--- src/rtl/hazard_scoreboard_pkg.sv ---
// rtl/hazard_scoreboard_pkg.sv - shared encodings for the ID-stage latency scoreboard
package hazard_scoreboard_pkg;

  localparam int DEF_REGISTER_BITS = 5;

  typedef enum logic [1:0] {
    CLASS_ALU  = 2'd0,
    CLASS_LOAD = 2'd1,
    CLASS_MUL  = 2'd2,
    CLASS_RSVD = 2'd3
  } id_class_e;

  typedef enum logic [1:0] {
    CAUSE_NONE   = 2'd0,
    CAUSE_DATA   = 2'd1,
    CAUSE_BRANCH = 2'd2,
    CAUSE_MEM    = 2'd3
  } stall_cause_e;

endpackage

--- src/rtl/hazard_reg_counter.sv ---
// rtl/hazard_reg_counter.sv - per-register result-latency down-counter with load and freeze
module hazard_reg_counter #(
  parameter int CNT_W = 3
) (
  input  logic             clk,
  input  logic             rst,
  input  logic             load,
  input  logic [CNT_W-1:0] load_val,
  input  logic             freeze,
  output logic [CNT_W-1:0] cnt
);

  // A new producer overrides whatever was left of the previous one.
  always_ff @(posedge clk or posedge rst) begin
    if (rst)
      cnt <= '0;
    else if (load)
      cnt <= load_val;
    else if (!freeze && cnt != '0)
      cnt <= cnt - 1'b1;
  end

endmodule

--- src/rtl/hazard_scoreboard.sv ---
// rtl/hazard_scoreboard.sv - ID-stage hazard scoreboard driving hold, ID/EX bubble and IF flush
// Optional statistics outputs are enabled by defining HAZARD_STATS_EN.
module hazard_scoreboard
  import hazard_scoreboard_pkg::*;
#(
  parameter int REGISTER_BITS = DEF_REGISTER_BITS,
  parameter int ALU_LAT       = 1,
  parameter int LOAD_LAT      = 2,
  parameter int MUL_LAT       = 4,
  parameter int CNT_W         = 3
) (
  input  logic                     clk,
  input  logic                     rst,
  input  logic                     id_valid,
  input  logic [REGISTER_BITS-1:0] id_rs,
  input  logic [REGISTER_BITS-1:0] id_rt,
  input  logic                     id_uses_rs,
  input  logic                     id_uses_rt,
  input  logic                     id_is_branch,
  input  logic                     id_reg_write,
  input  logic [REGISTER_BITS-1:0] id_rd,
  input  logic [1:0]               id_class,
  input  logic                     branch_taken,
  input  logic                     mem_stall,
  output logic                     hold,
  output logic                     id_flush,
  output logic                     if_flush,
  output logic [1:0]               stall_cause
`ifdef HAZARD_STATS_EN
  ,
  output logic [31:0]              stall_cycles,
  output logic [15:0]              flush_count
`endif
);

  localparam int NREG = 1 << REGISTER_BITS;

  logic [NREG-1:0][CNT_W-1:0] cnt;
  logic [CNT_W-1:0]           lat;
  logic [CNT_W-1:0]           thr;
  logic                       need_rs, need_rt, data_haz, issue, load_en;
  stall_cause_e               cause_q;

  always_comb begin
    lat = CNT_W'(ALU_LAT);
    case (id_class_e'(id_class))
      CLASS_LOAD: lat = CNT_W'(LOAD_LAT);
      CLASS_MUL:  lat = CNT_W'(MUL_LAT);
      default:    lat = CNT_W'(ALU_LAT);
    endcase
  end

  // r0 is hardwired to zero and never produces a hazard.
  assign cnt[0] = '0;

  for (genvar r = 1; r < NREG; r++) begin : g_cnt
    hazard_reg_counter #(.CNT_W(CNT_W)) u_cnt (
      .clk      (clk),
      .rst      (rst),
      .load     (load_en && (id_rd == REGISTER_BITS'(r))),
      .load_val (lat),
      .freeze   (mem_stall),
      .cnt      (cnt[r])
    );
  end

  // Branches compare in ID and cannot use EX forwarding, so they wait one cycle longer.
  assign thr      = id_is_branch ? '0 : CNT_W'(1);
  assign need_rs  = id_valid && id_uses_rs && (id_rs != '0) && (cnt[id_rs] > thr);
  assign need_rt  = id_valid && id_uses_rt && (id_rt != '0) && (cnt[id_rt] > thr);
  assign data_haz = need_rs || need_rt;
  assign issue    = id_valid && !data_haz && !mem_stall;
  assign load_en  = issue && id_reg_write && (id_rd != '0);

  assign hold     = !rst && (data_haz || mem_stall);
  assign id_flush = !rst && data_haz && !mem_stall;
  assign if_flush = !rst && branch_taken && issue;

  always_ff @(posedge clk or posedge rst) begin
    if (rst)
      cause_q <= CAUSE_NONE;
    else if (mem_stall)
      cause_q <= CAUSE_MEM;
    else if (data_haz && id_is_branch)
      cause_q <= CAUSE_BRANCH;
    else if (data_haz)
      cause_q <= CAUSE_DATA;
    else
      cause_q <= CAUSE_NONE;
  end

  assign stall_cause = cause_q;

`ifdef HAZARD_STATS_EN
  always_ff @(posedge clk or posedge rst) begin
    if (rst) begin
      stall_cycles <= '0;
      flush_count  <= '0;
    end else begin
      if (id_flush && stall_cycles != '1)
        stall_cycles <= stall_cycles + 1'b1;
      if (if_flush && flush_count != '1)
        flush_count <= flush_count + 1'b1;
    end
  end
`endif

endmodule

--- config.mk ---
export PLATFORM = asap7
export DESIGN_NAME = hazard_scoreboard
export DESIGN_NICKNAME = d
export VERILOG_FILES = /design/src/rtl/hazard_scoreboard_pkg.sv /design/src/rtl/hazard_reg_counter.sv /design/src/rtl/hazard_scoreboard.sv
export SDC_FILE = /design/constraint.sdc
export NUM_CORES = 1
export LEC_CHECK = 0
export BUFFER_PORTS_ARGS = -buffer_cell BUFx2_ASAP7_75t_R
export CORE_MARGIN = 0.5
export CORE_UTILIZATION = 34
export CORNER = WC
export CTS_CLUSTER_SIZE = 14
export DETAILED_ROUTE_END_ITERATION = 12
export PLACE_DENSITY = 0.61
export SLEW_MARGIN = 40
export SYNTH_ARGS = -nofsm -noshare
export SYNTH_HDL_FRONTEND = slang
export SYNTH_SLANG_ARGS = --single-unit
--- constraint.sdc ---
# times in ps, capacitances in fF
create_clock -name clk -period 1930 [get_ports clk]
set_input_delay 193 -clock clk [delete_from_list [all_inputs] [get_ports clk]]
set_output_delay 193 -clock clk [all_outputs]
set_load 0.5 [all_outputs]
# Yosys cells after proc, flatten, opt, wreduce, memory -nomap -nowiden
# Index checks and enable logic that the tools add are counted.
# Widths: inputs -> output; s select.
# word_totals
n_memories	0
mem_bits_rw	0
romBits	0
out_inout_bits	5
elab_cells	319
regBits	95
latch_bits	0
inputBits	26
# op_classes
eq_ne	33
bitwise_logic	0
mul	0
magnitude_cmp	4
reduce_logical	148
shift	0
div_mod_pow	0
mux	71
add_sub_neg	31
# ops
op	count
$mux 3	64
$reduce_bool 3->1	31
$sub 3x1->3 const B	31
$eq 5x5->1 const B	16
$logic_and 1x1->1	78
$reduce_bool 2->1	31
$eq 5x4->1 const B	8
$bmux 3 s5	2
$eq 5x3->1 const B	4
$reduce_bool 5->1	3
$lt 5x6->1 const B	2
$eq 5x2->1 const B	2
$gt 3x1->1	2
$pmux 3 s2	1
$eq 5x1->1 const B	1
$mux 2	2
$logic_not 1->1	3
$eq 2x1->1 const B	1
$eq 2x2->1 const B	1
$logic_or 1x1->1	2
$mux 1	2

# Logic depth before layout (Yosys ltp)
# Gate-level depths: netlist (run 1).
# depth
depth_word	12
depth_mapped	13
depth_no_buf	9

# Modules after synthesis
# From an unflattened synthesis (run 1), not the netlist that was laid out.
# unflattened
cells_unflattened	930
hier_area_um2	110.239
# modules_own_cells
mod	seq_area_each_um2	cells_per_inst	area_per_inst_um2	n_inst
hazard_reg_counter	1.137	20	2.581	31
hazard_scoreboard	0.758	310	30.239	1

# Worst setup path after synthesis (run 1)
# No wires, ideal clock.
# synth_timing
kind	input -> output
start	input rst
end	output if_flush
arrival_time_ps	806.2
slack_ps	930.8
required_time_ps	1737.0
path_buffers	0
path_stages	2
cell_sequence	INVx1 > AND4x1
# synth_via
elab_chain_cells	3
# synth_lines
item	line	rtl
from (decl)	hazard_scoreboard.sv:13	input logic rst,
$logic_not 1->1 (no line)	n/a	
$logic_and 1x1->1 (2 in a row)	hazard_scoreboard.sv:77	assign if_flush = !rst && branch_taken && issue;
to (decl)	hazard_scoreboard.sv:27	output logic if_flush,
# No other way between the ends.

# Worst setup path in the final report (run 1)
# layout_timing
start	input id_rs[0]
end	output id_flush
# layout_via
elab_chain_cells	7
elab_cells_between_ends	9
cone_classes	order compare (1); mux (2); reduce/logical (6)
# layout_lines
item	line	rtl
from (decl)	hazard_scoreboard.sv:15	input logic [REGISTER_BITS-1:0] id_rs,
$bmux 3 s5	hazard_scoreboard.sv:69	assign need_rs = id_valid && id_uses_rs && (id_rs != '0) && (cnt[id_rs] > thr);
$mux 3 (not written as such)	hazard_scoreboard.sv:69	
$gt 3x1->1	hazard_scoreboard.sv:69	
$logic_and 1x1->1 *	hazard_scoreboard.sv:69	
$logic_or 1x1->1 *	hazard_scoreboard.sv:71	assign data_haz = need_rs || need_rt;
$logic_and 1x1->1 * (2 in a row)	hazard_scoreboard.sv:76	assign id_flush = !rst && data_haz && !mem_stall;
to (decl)	hazard_scoreboard.sv:26	output logic id_flush,
# Every way passes the cells marked *; elsewhere a longest branch is shown, timed or not. The select of a mux whose other input is x is not followed.

==> results of run 1 <==
[how the worst max path moves through the flow]
stage	slack (ps)	startpoint	end	cells past startpoint
floorplan	931	rst	if_flush	2
global placement	777	id_rs[0]	id_flush	13
detailed placement	818	id_rs[0]	id_flush	13
CTS	816	id_rs[0]	id_flush	13
global route	775	id_rs[0]	id_flush	13
finish	799	id_rs[0]	id_flush	13
[through the flow]
stage / setup WS, ps / instances
after floorplan: 931 / 1004
after global placement: 777 / 1120
after detailed placement: 818 / 1126
after CTS: 816 / 1142
after global routing: 775 / 1144
final: 799 / 1144
[layer usage]
metal  vias to the layer above  wire (um)  share of wire (%)
M1                        3344          -                  -
M2                        5073       1140                 41
M3                         567       1280                 46
M4                          49        281                 10
M5                           2         53                1.9
M6                           0          0                  0
M7                           -          0                  0
[worst max-delay path, cell delays in order]
cell	delay (ps)
BUFx2	62
BUFx3	104
NOR2x1	65
AND2x2	46
OR5x1	69
AO21x1	36
AO32x1	45
AND4x2	37
NOR2x2	61
BUFx2	100
OR3x1	47
INVx1	13
BUFx2	28
[layout make-up]
| type | instances | area share (%) |
|---|---|---|
| multi-input combinational | 670 | 55.1 |
| sequential | 95 | 29.8 |
| timing repair buffer | 47 | 3.70 |
| tie | 95 | 3.44 |
| inverter | 89 | 3.29 |
| tap | 132 | 3.19 |
| clock buffer | 10 | 0.822 |
| clock inverter | 6 | 0.616 |
[report_power, final]
part | internal, mW | switching (mW) | total [mW]
Sequential | 0.0263 | 0.00102 | 0.0275
Combinational | 0.00839 | 0.0140 | 0.0235
Clock | 0.00836 | 0.0165 | 0.0249
[kinds of logic (layout without fill, tap and decap cells)]
family / after synthesis / after routing / share of synthesized area (%)
DFF: 95 / 95 / 32.3
AOI/OAI and AO/OA: 329 / 329 / 30.8
buffers and inverters: 144 / 152 / 8.05
and+or+nand+nor: 341 / 341 / 28.9
other: 1 / 95 / 0.0392
[layout by cell type, fill, tap and decap left out, types with 2 or more instances in the layout]
| master | netlist | final |
|---|---|---|
| DFFASRHQNx1 | 95 | 95 |
| NAND2x1 | 73 | 73 |
| AOI21x1 | 39 | 39 |
| BUFx6f | 3 | 6 |
| OR4x1 | 34 | 34 |
| AND5x1 | 9 | 9 |
| NAND3x1 | 7 | 7 |
| INVx1 | 89 | 87 |
| AOI22x1 | 3 | 3 |
| OA22x2 | 4 | 4 |
| OR2x2 | 4 | 4 |
| AO21x1 | 143 | 143 |
| BUFx4 | 0 | 9 |
| OAI21x1 | 29 | 29 |
| OR3x1 | 20 | 20 |
| AND2x2 | 64 | 64 |
| OR5x1 | 3 | 3 |
| BUFx3 | 5 | 5 |
| AND3x1 | 88 | 88 |
| INVx3 | 0 | 4 |
| AO32x1 | 3 | 3 |
| BUFx2 | 39 | 33 |
| AND4x1 | 10 | 10 |
| NOR2x1 | 14 | 14 |
| OA211x2 | 29 | 29 |
| INVx4 | 0 | 2 |
| OA21x2 | 58 | 58 |
| BUFx5 | 0 | 2 |
| AO221x1 | 17 | 17 |
| TIEHIx1 | 1 | 95 |
| NAND2x2 | 10 | 10 |
[sequential cells by signal, summed over array words and instances (netlist names)]
| signal | count |
|---|---|
| g_cnt.u_cnt.cnt | 93 |
| stall_cause | 2 |
==> qor.csv, run 1 <==
metric,value,unit
top_reg_cell synth,DFFASRHQNx1,
DP Area,119,sq um
period utilization,58.6,%
R2R cell count,12,
CTS max path bufs,2,
grt M4 use,1.85,%
first-pass GRT wire length,4200,um
share of layout cells above drive strength 1,23.7,%
Yosys warnings,1,
worst-margin pin slew,178,ps
reg2reg start,g_cnt[6].u_cnt.cnt[1]$_DFFE_PP0P_,
Cell Rows,66,
post-synth top area cell,DFFASRHQNx1,
most common cell in the netlist,AO21x1,
Mapped Cells,910,
htree depth,3,
drt pass-1 iters,4,
Worst Clk Skew,9.33,ps
gr ovfl total,0,
vias per cell,7.90,
PD cells,629,nW/um^2
distinct cell type count after synthesis,38,
Worst Hold Launch,g_cnt[12].u_cnt.cnt[2]$_DFFE_PP0P_,
"FFs w/ async S/R, synth",100,%
Worst Path Arrival,938,ps
total power draw,0.0759,mW
later-pin clock latency in the skew report,102,ps
unrepaired setup endpoints after global routing,false,
Synth top area share,32.3,%
Final Wtd Congestion,0.627,
total CTS buffers,9,
hold buffers post-CTS,0,
ranking of synthesized cells by area,"DFFASRHQNx1 32%, AO21x1 11%, AND3x1 6.9%",
Hold Path Class,reg -> reg,
Die Wd,19.1,um
Syn Area/Cell,0.123,sq um
CTS-repair resized insts,0,
Area Overhead vs Synth,8.20,%
CORE AREA,321,sq um
utilization after layout,37.5,%
Buffers on Ports,30,
"Seq/Total Area, Yosys",32.3,%
drt total wl,2760,um
hold endpoint,g_cnt[12].u_cnt.cnt[2]$_DFFE_PP0P_,
crit start category,input pin,
Worst-path clk slew,46,ps
die area,365,sq um
nature of the critical path endpoint,primary output,
vias in the first global route,7714,
Worst Hold Path Cells,2,
Mapped Area,112,sq um
Layout Nets,1033,
GRT Total Usage,9.25,%
"Max FO, Critical Path",37,
Slew headroom,44.5,%
largest net degree at the start of global routing,43,
Max Slew Vio Count,0,
"Design Area, Final",121,sq um
WL per Instance,2.41,um
crit path time final,1131,ps
RR Endpoint,g_cnt[1].u_cnt.cnt[0]$_DFFE_PP0P_,
via count,9035,
endpoints failing setup,0,
detailed placer's ending HPWL,2070,um
area of the multi-input gates,66.5,sq um
Seq. cell area,36.0,sq um
Fmax achieved,0.884,GHz
Post-CTS Setup Bufs,0,
GRT Max-Usage Layer,M2,
clock root cell,BUFx4,
grt M3 use,17.6,%
critical path class,in -> out,
Die Y,19.1,um
Worst R2R Setup Slack,1179,ps
initial core utilization,34.7,%
Synth top cells by count,"143 x AO21x1, 95 x DFFASRHQNx1, 89 x INVx1",
final hold slack,107,ps
Leak,1390,nW
Post-Route Setup TNS,0,ps
maxcap violations,0,
"Req. time, crit path",1737,ps
CTS tree,done,
remaining antenna violation count,0,
fillers,1602,
Antenna Cells,0,
clock net sink count,95,
Worst IR Drop VDD,0.000302,V
# DRC,0,
status,"finished, final reports clean",
routing usage on M2,23.9,%
I/O pin total,31,
Seq cells post-synth,95,
Initial DRC Count,213,
endpoints failing hold,0,
Note: power is estimated with default switching activity, not from simulation.
==> inputs of run 2 (changes only) <==
- ABC_AREA: not set -> 1
- PLACE_DENSITY: 0.61 -> 0.63
- clock period: 1930 -> 1025 ps (I/O delays scaled with it)
==> run 2 against run 1 <==
Compared with the run above: combinational power increased to 15 times the previous value; sequential power increased to 6.8 times the previous value; area after synthesis increased by 35%; worst setup slack got worse by 540 ps; cell count increased by 32%; power increased to 7.8 times the previous value; non-clock buffer count increased by 17; count of clock-buffer cells in the layout unchanged; first-iteration DRC count decreased by 27%; critical path depth increased by 1; core utilization decreased by 0.66 points; design area increased by 33%; critical endpoint is now if_flush; largest cell class unchanged.
==> qor.csv, run 2 <==
metric,value,unit,change
status,"finished, final reports clean",,
top_reg_cell synth,DFFASRHQNx1,,
Mapped Cells,1245,,+37%
endpoints failing setup,0,,unchanged
detailed placer's ending HPWL,2410,um,+16%
M3 WL,1640,um,+28%
Worst IR Drop VDD,0.00128,V,+320%
Largest register FFs,93,,unchanged
vias per cell,7.24,,-8.3%
endpoints failing hold,0,,unchanged
initial core utilization,34.5,%,-0.17 points
GRT Total Usage,8.46,%,-0.79 points
Slew headroom,43.4,%,-1.0 points
Synth top cells by count,"206 x NAND2x1, 151 x INVx1, 137 x OAI21x1",,
nature of the critical path endpoint,primary output,,
routed wl M4,290,um,+3.2%
Max Slew Vio Count,0,,unchanged
die area,485,sq um,+33%
Seq cells post-synth,95,,unchanged
# DRC,0,,unchanged
R2R cell count,16,,+4
most common cell in the netlist,NAND2x1,,
reg2reg start,g_cnt[21].u_cnt.cnt[1]$_DFFE_PP0P_,,
PnR worst setup slack,260,ps,-538 ps
most frequent cells in the layout,"206 x NAND2x1, 149 x INVx1, 137 x OAI21x1, 101 x NOR2x1",,
unrepaired setup endpoints after global routing,false,,
ranking of synthesized cells by area,"DFFASRHQNx1 24%, NAND2x1 12%, OAI21x1 11%",,
Area Overhead vs Synth,6.82,%,
critical path class,in -> out,,
"Max FO, Critical Path",14,,-62%
Layout Nets,1378,,+33%
Hold Path Class,in -> async,,
DP Area,158,sq um,+33%
end of the critical path,if_flush,,
largest net degree at the start of global routing,50,,+16%
total CTS buffers,9,,unchanged
gr ovfl total,0,,unchanged
slowest CP cell,NOR2x2,,
RR Endpoint,g_cnt[2].u_cnt.cnt[2]$_DFFE_PP0P_,,
distinct cell type count after synthesis,30,,-21%
"Seq/Total Area, Yosys",23.9,%,-8.3 points
"Design Area, Final",161,sq um,+33%
Post-CTS Setup Bufs,0,,unchanged
PD cells,3690,nW/um^2,+490%
clock root cell,BUFx4,,
CP Launch Point,id_rt[0],,
post-synth top area cell,DFFASRHQNx1,,
Leak,1510,nW,+8.6%
Yosys warnings,1,,unchanged
Mapped Area,150,sq um,+35%
Synth top area share,23.9,%,-8.3 points
CTS tree,done,,
Worst-path clk slew,47,ps,about the same
Initial DRC Count,155,,-27%
clock net sink count,95,,unchanged
Worst Clk Skew,8.28,ps,-1.05 ps
Worst R2R Setup Slack,319,ps,-860 ps
worst-margin pin slew,181,ps,+3.30 ps
first-pass GRT wire length,5170,um,+23%
Syn Area/Cell,0.121,sq um,-1.4%
WL per Instance,2.20,um,-8.9%
"slowest stage delay, CP",72,ps,-32 ps
remaining antenna violation count,0,,unchanged
Top reg by flops,g_cnt.u_cnt.cnt,,
later-pin clock latency in the skew report,105,ps,+3 ps
Final Wtd Congestion,0.596,,-4.9%
Die Wd,22.0,um,+15%
Worst Path Arrival,662,ps,-276 ps
post-route M2 wirelength,1310,um,+15%
CP Cell Sequence,BUFx2 -> INVx3 -> NOR2x2 -> INVx1 -> NOR2x1 -> AOI211x1 -> NOR2x1 -> NOR2x1 -> OAI21x1 -> NAND2x1 -> NAND2x2 -> NOR2x2 -> AND4x1 -> BUFx2,,
CORE AREA,436,sq um,+36%
vias in the first global route,9736,,+26%
"worst slack, placed",165,ps,-653 ps
drt pass-1 iters,3,,-1
crit start category,input pin,,
Die Y,22.0,um,+15%
period utilization,74.6,%,
"commonest non-fill, non-tap cell in the layout",NAND2x1,,
"Req. time, crit path",923,ps,-815 ps
total power draw,0.593,mW,+680%
maxcap violations,0,,unchanged
htree depth,3,,unchanged
Antenna Cells,0,,unchanged
Cell Rows,77,,+17%
"FFs w/ async S/R, synth",100,%,unchanged
Worst path most repeated cell,NOR2x1,,
Buffers on Ports,30,,unchanged
CTS max path bufs,2,,unchanged
crit path time final,765,ps,
share of layout cells above drive strength 1,19.0,%,-4.8 points
I/O pin total,31,,unchanged
Post-Route Setup TNS,0,ps,unchanged
via count,10900,,+21%
Top Family by Delay on Critical Path,simple AND/OR/NAND/NOR gates,,
buffer and inverter count on the worst path,4,,-1
drt total wl,3320,um,+20%
Levels on crit path,14,,+1
Fmax achieved,1.31,GHz,
fillers,2121,,+32%
==> run 2: cell types whose count changed after synthesis, sizes merged, moves of 29 or more <==
| cell | previous run | this run |
|---|---|---|
| NOR2 | 15 | 106 |
| NAND3 | 7 | 66 |
| NAND2 | 83 | 263 |
| OAI21 | 29 | 137 |
| OR4 | 34 | 0 |
| AOI21 | 39 | 88 |
| AND3 | 89 | 34 |
| INV | 89 | 156 |
| AO21 | 143 | 43 |
| OA211 | 29 | 0 |
| OR3 | 20 | 69 |
==> run 2: area by class of cell <==
| type | count | area [sq um] | share of cell area (%) |
|---|---|---|---|
| multi-input cells | 931 | 100 | 62.4 |
| repair buffers | 64 | 7.30 | 4.55 |
| clock buffers | 10 | 1.12 | 0.699 |
| tie cells | 95 | 4.16 | 2.59 |
| clock inverters | 5 | 0.394 | 0.245 |
| well taps | 154 | 4.49 | 2.80 |
| flip-flops and latches | 95 | 36.0 | 22.4 |
| inverters | 156 | 6.98 | 4.35 |
==> run 2: per-layer routing <==
metal / share of wire [%] / track usage, % / up-vias
M6: 0 / 0 / 0
M5: 2.2 / 1.98 / 0
M7: 0 / 0 / -
M3: 49 / 16.8 / 541
M2: 40 / 20.6 / 6219
M4: 8.7 / 1.85 / 45
M1: - / - / 4133
==> run 2: logic make-up after synthesis <==
kind of cell           count (synthesis)  share of synthesized area, %
AO/OA/AOI/OAI                        310                          23.3
XOR/XNOR                              26                          2.77
buffers and inverters                218                          9.41
flip-flops                            95                          23.9
other                                  1                        0.0291
AND/OR/NAND/NOR                      595                          40.5
==> run 2: metrics by stage <==
stage / util (%) / cells / hold WS [ps]
after floorplan: - / 1339 / 114
after global placement: 35.8 / 1480 / 122
after detailed placement: 36.2 / 1488 / 117
after CTS: 36.6 / 1504 / 20.0
after global routing: 36.9 / 1510 / 16.3
final: 36.9 / 1510 / 24.5
==> run 2: power breakdown <==
| group | internal [mW] | switching, mW | leakage [nW] |
|---|---|---|---|
| logic | 0.164 | 0.192 | 1270 |
| registers | 0.133 | 0.0529 | 212 |
| clock network | 0.0174 | 0.0325 | 25.1 |
| total | 0.315 | 0.277 | 1510 |
==> run 2: timing repair <==
action | in CTS | in global routing
hold endpoints to repair | 6 | 0
hold buffers | 1 | 0
resized for setup | 0 | 0
==> run 2: worst min path at each step <==
| stage | startpoint | to | slack (ps) | cells past startpoint |
|---|---|---|---|---|
| finish | rst | g_cnt[12].u_cnt.cnt[2]$_DFFE_PP0P_ | 25 | 3 |
| detailed placement | rst | g_cnt[12].u_cnt.cnt[2]$_DFFE_PP0P_ | 117 | 2 |
| CTS | rst | g_cnt[12].u_cnt.cnt[2]$_DFFE_PP0P_ | 20 | 3 |
| global route | rst | g_cnt[12].u_cnt.cnt[2]$_DFFE_PP0P_ | 16 | 3 |
| floorplan | g_cnt[30].u_cnt.cnt[2]$_DFFE_PP0P_ | g_cnt[30].u_cnt.cnt[2]$_DFFE_PP0P_ | 114 | 3 |
| global placement | g_cnt[30].u_cnt.cnt[2]$_DFFE_PP0P_ | g_cnt[30].u_cnt.cnt[2]$_DFFE_PP0P_ | 122 | 3 |
==> run 2: worst min-delay path, cell delays in order <==
cell,delay (ps)
BUFx2,23
BUFx2,30
INVx4,20
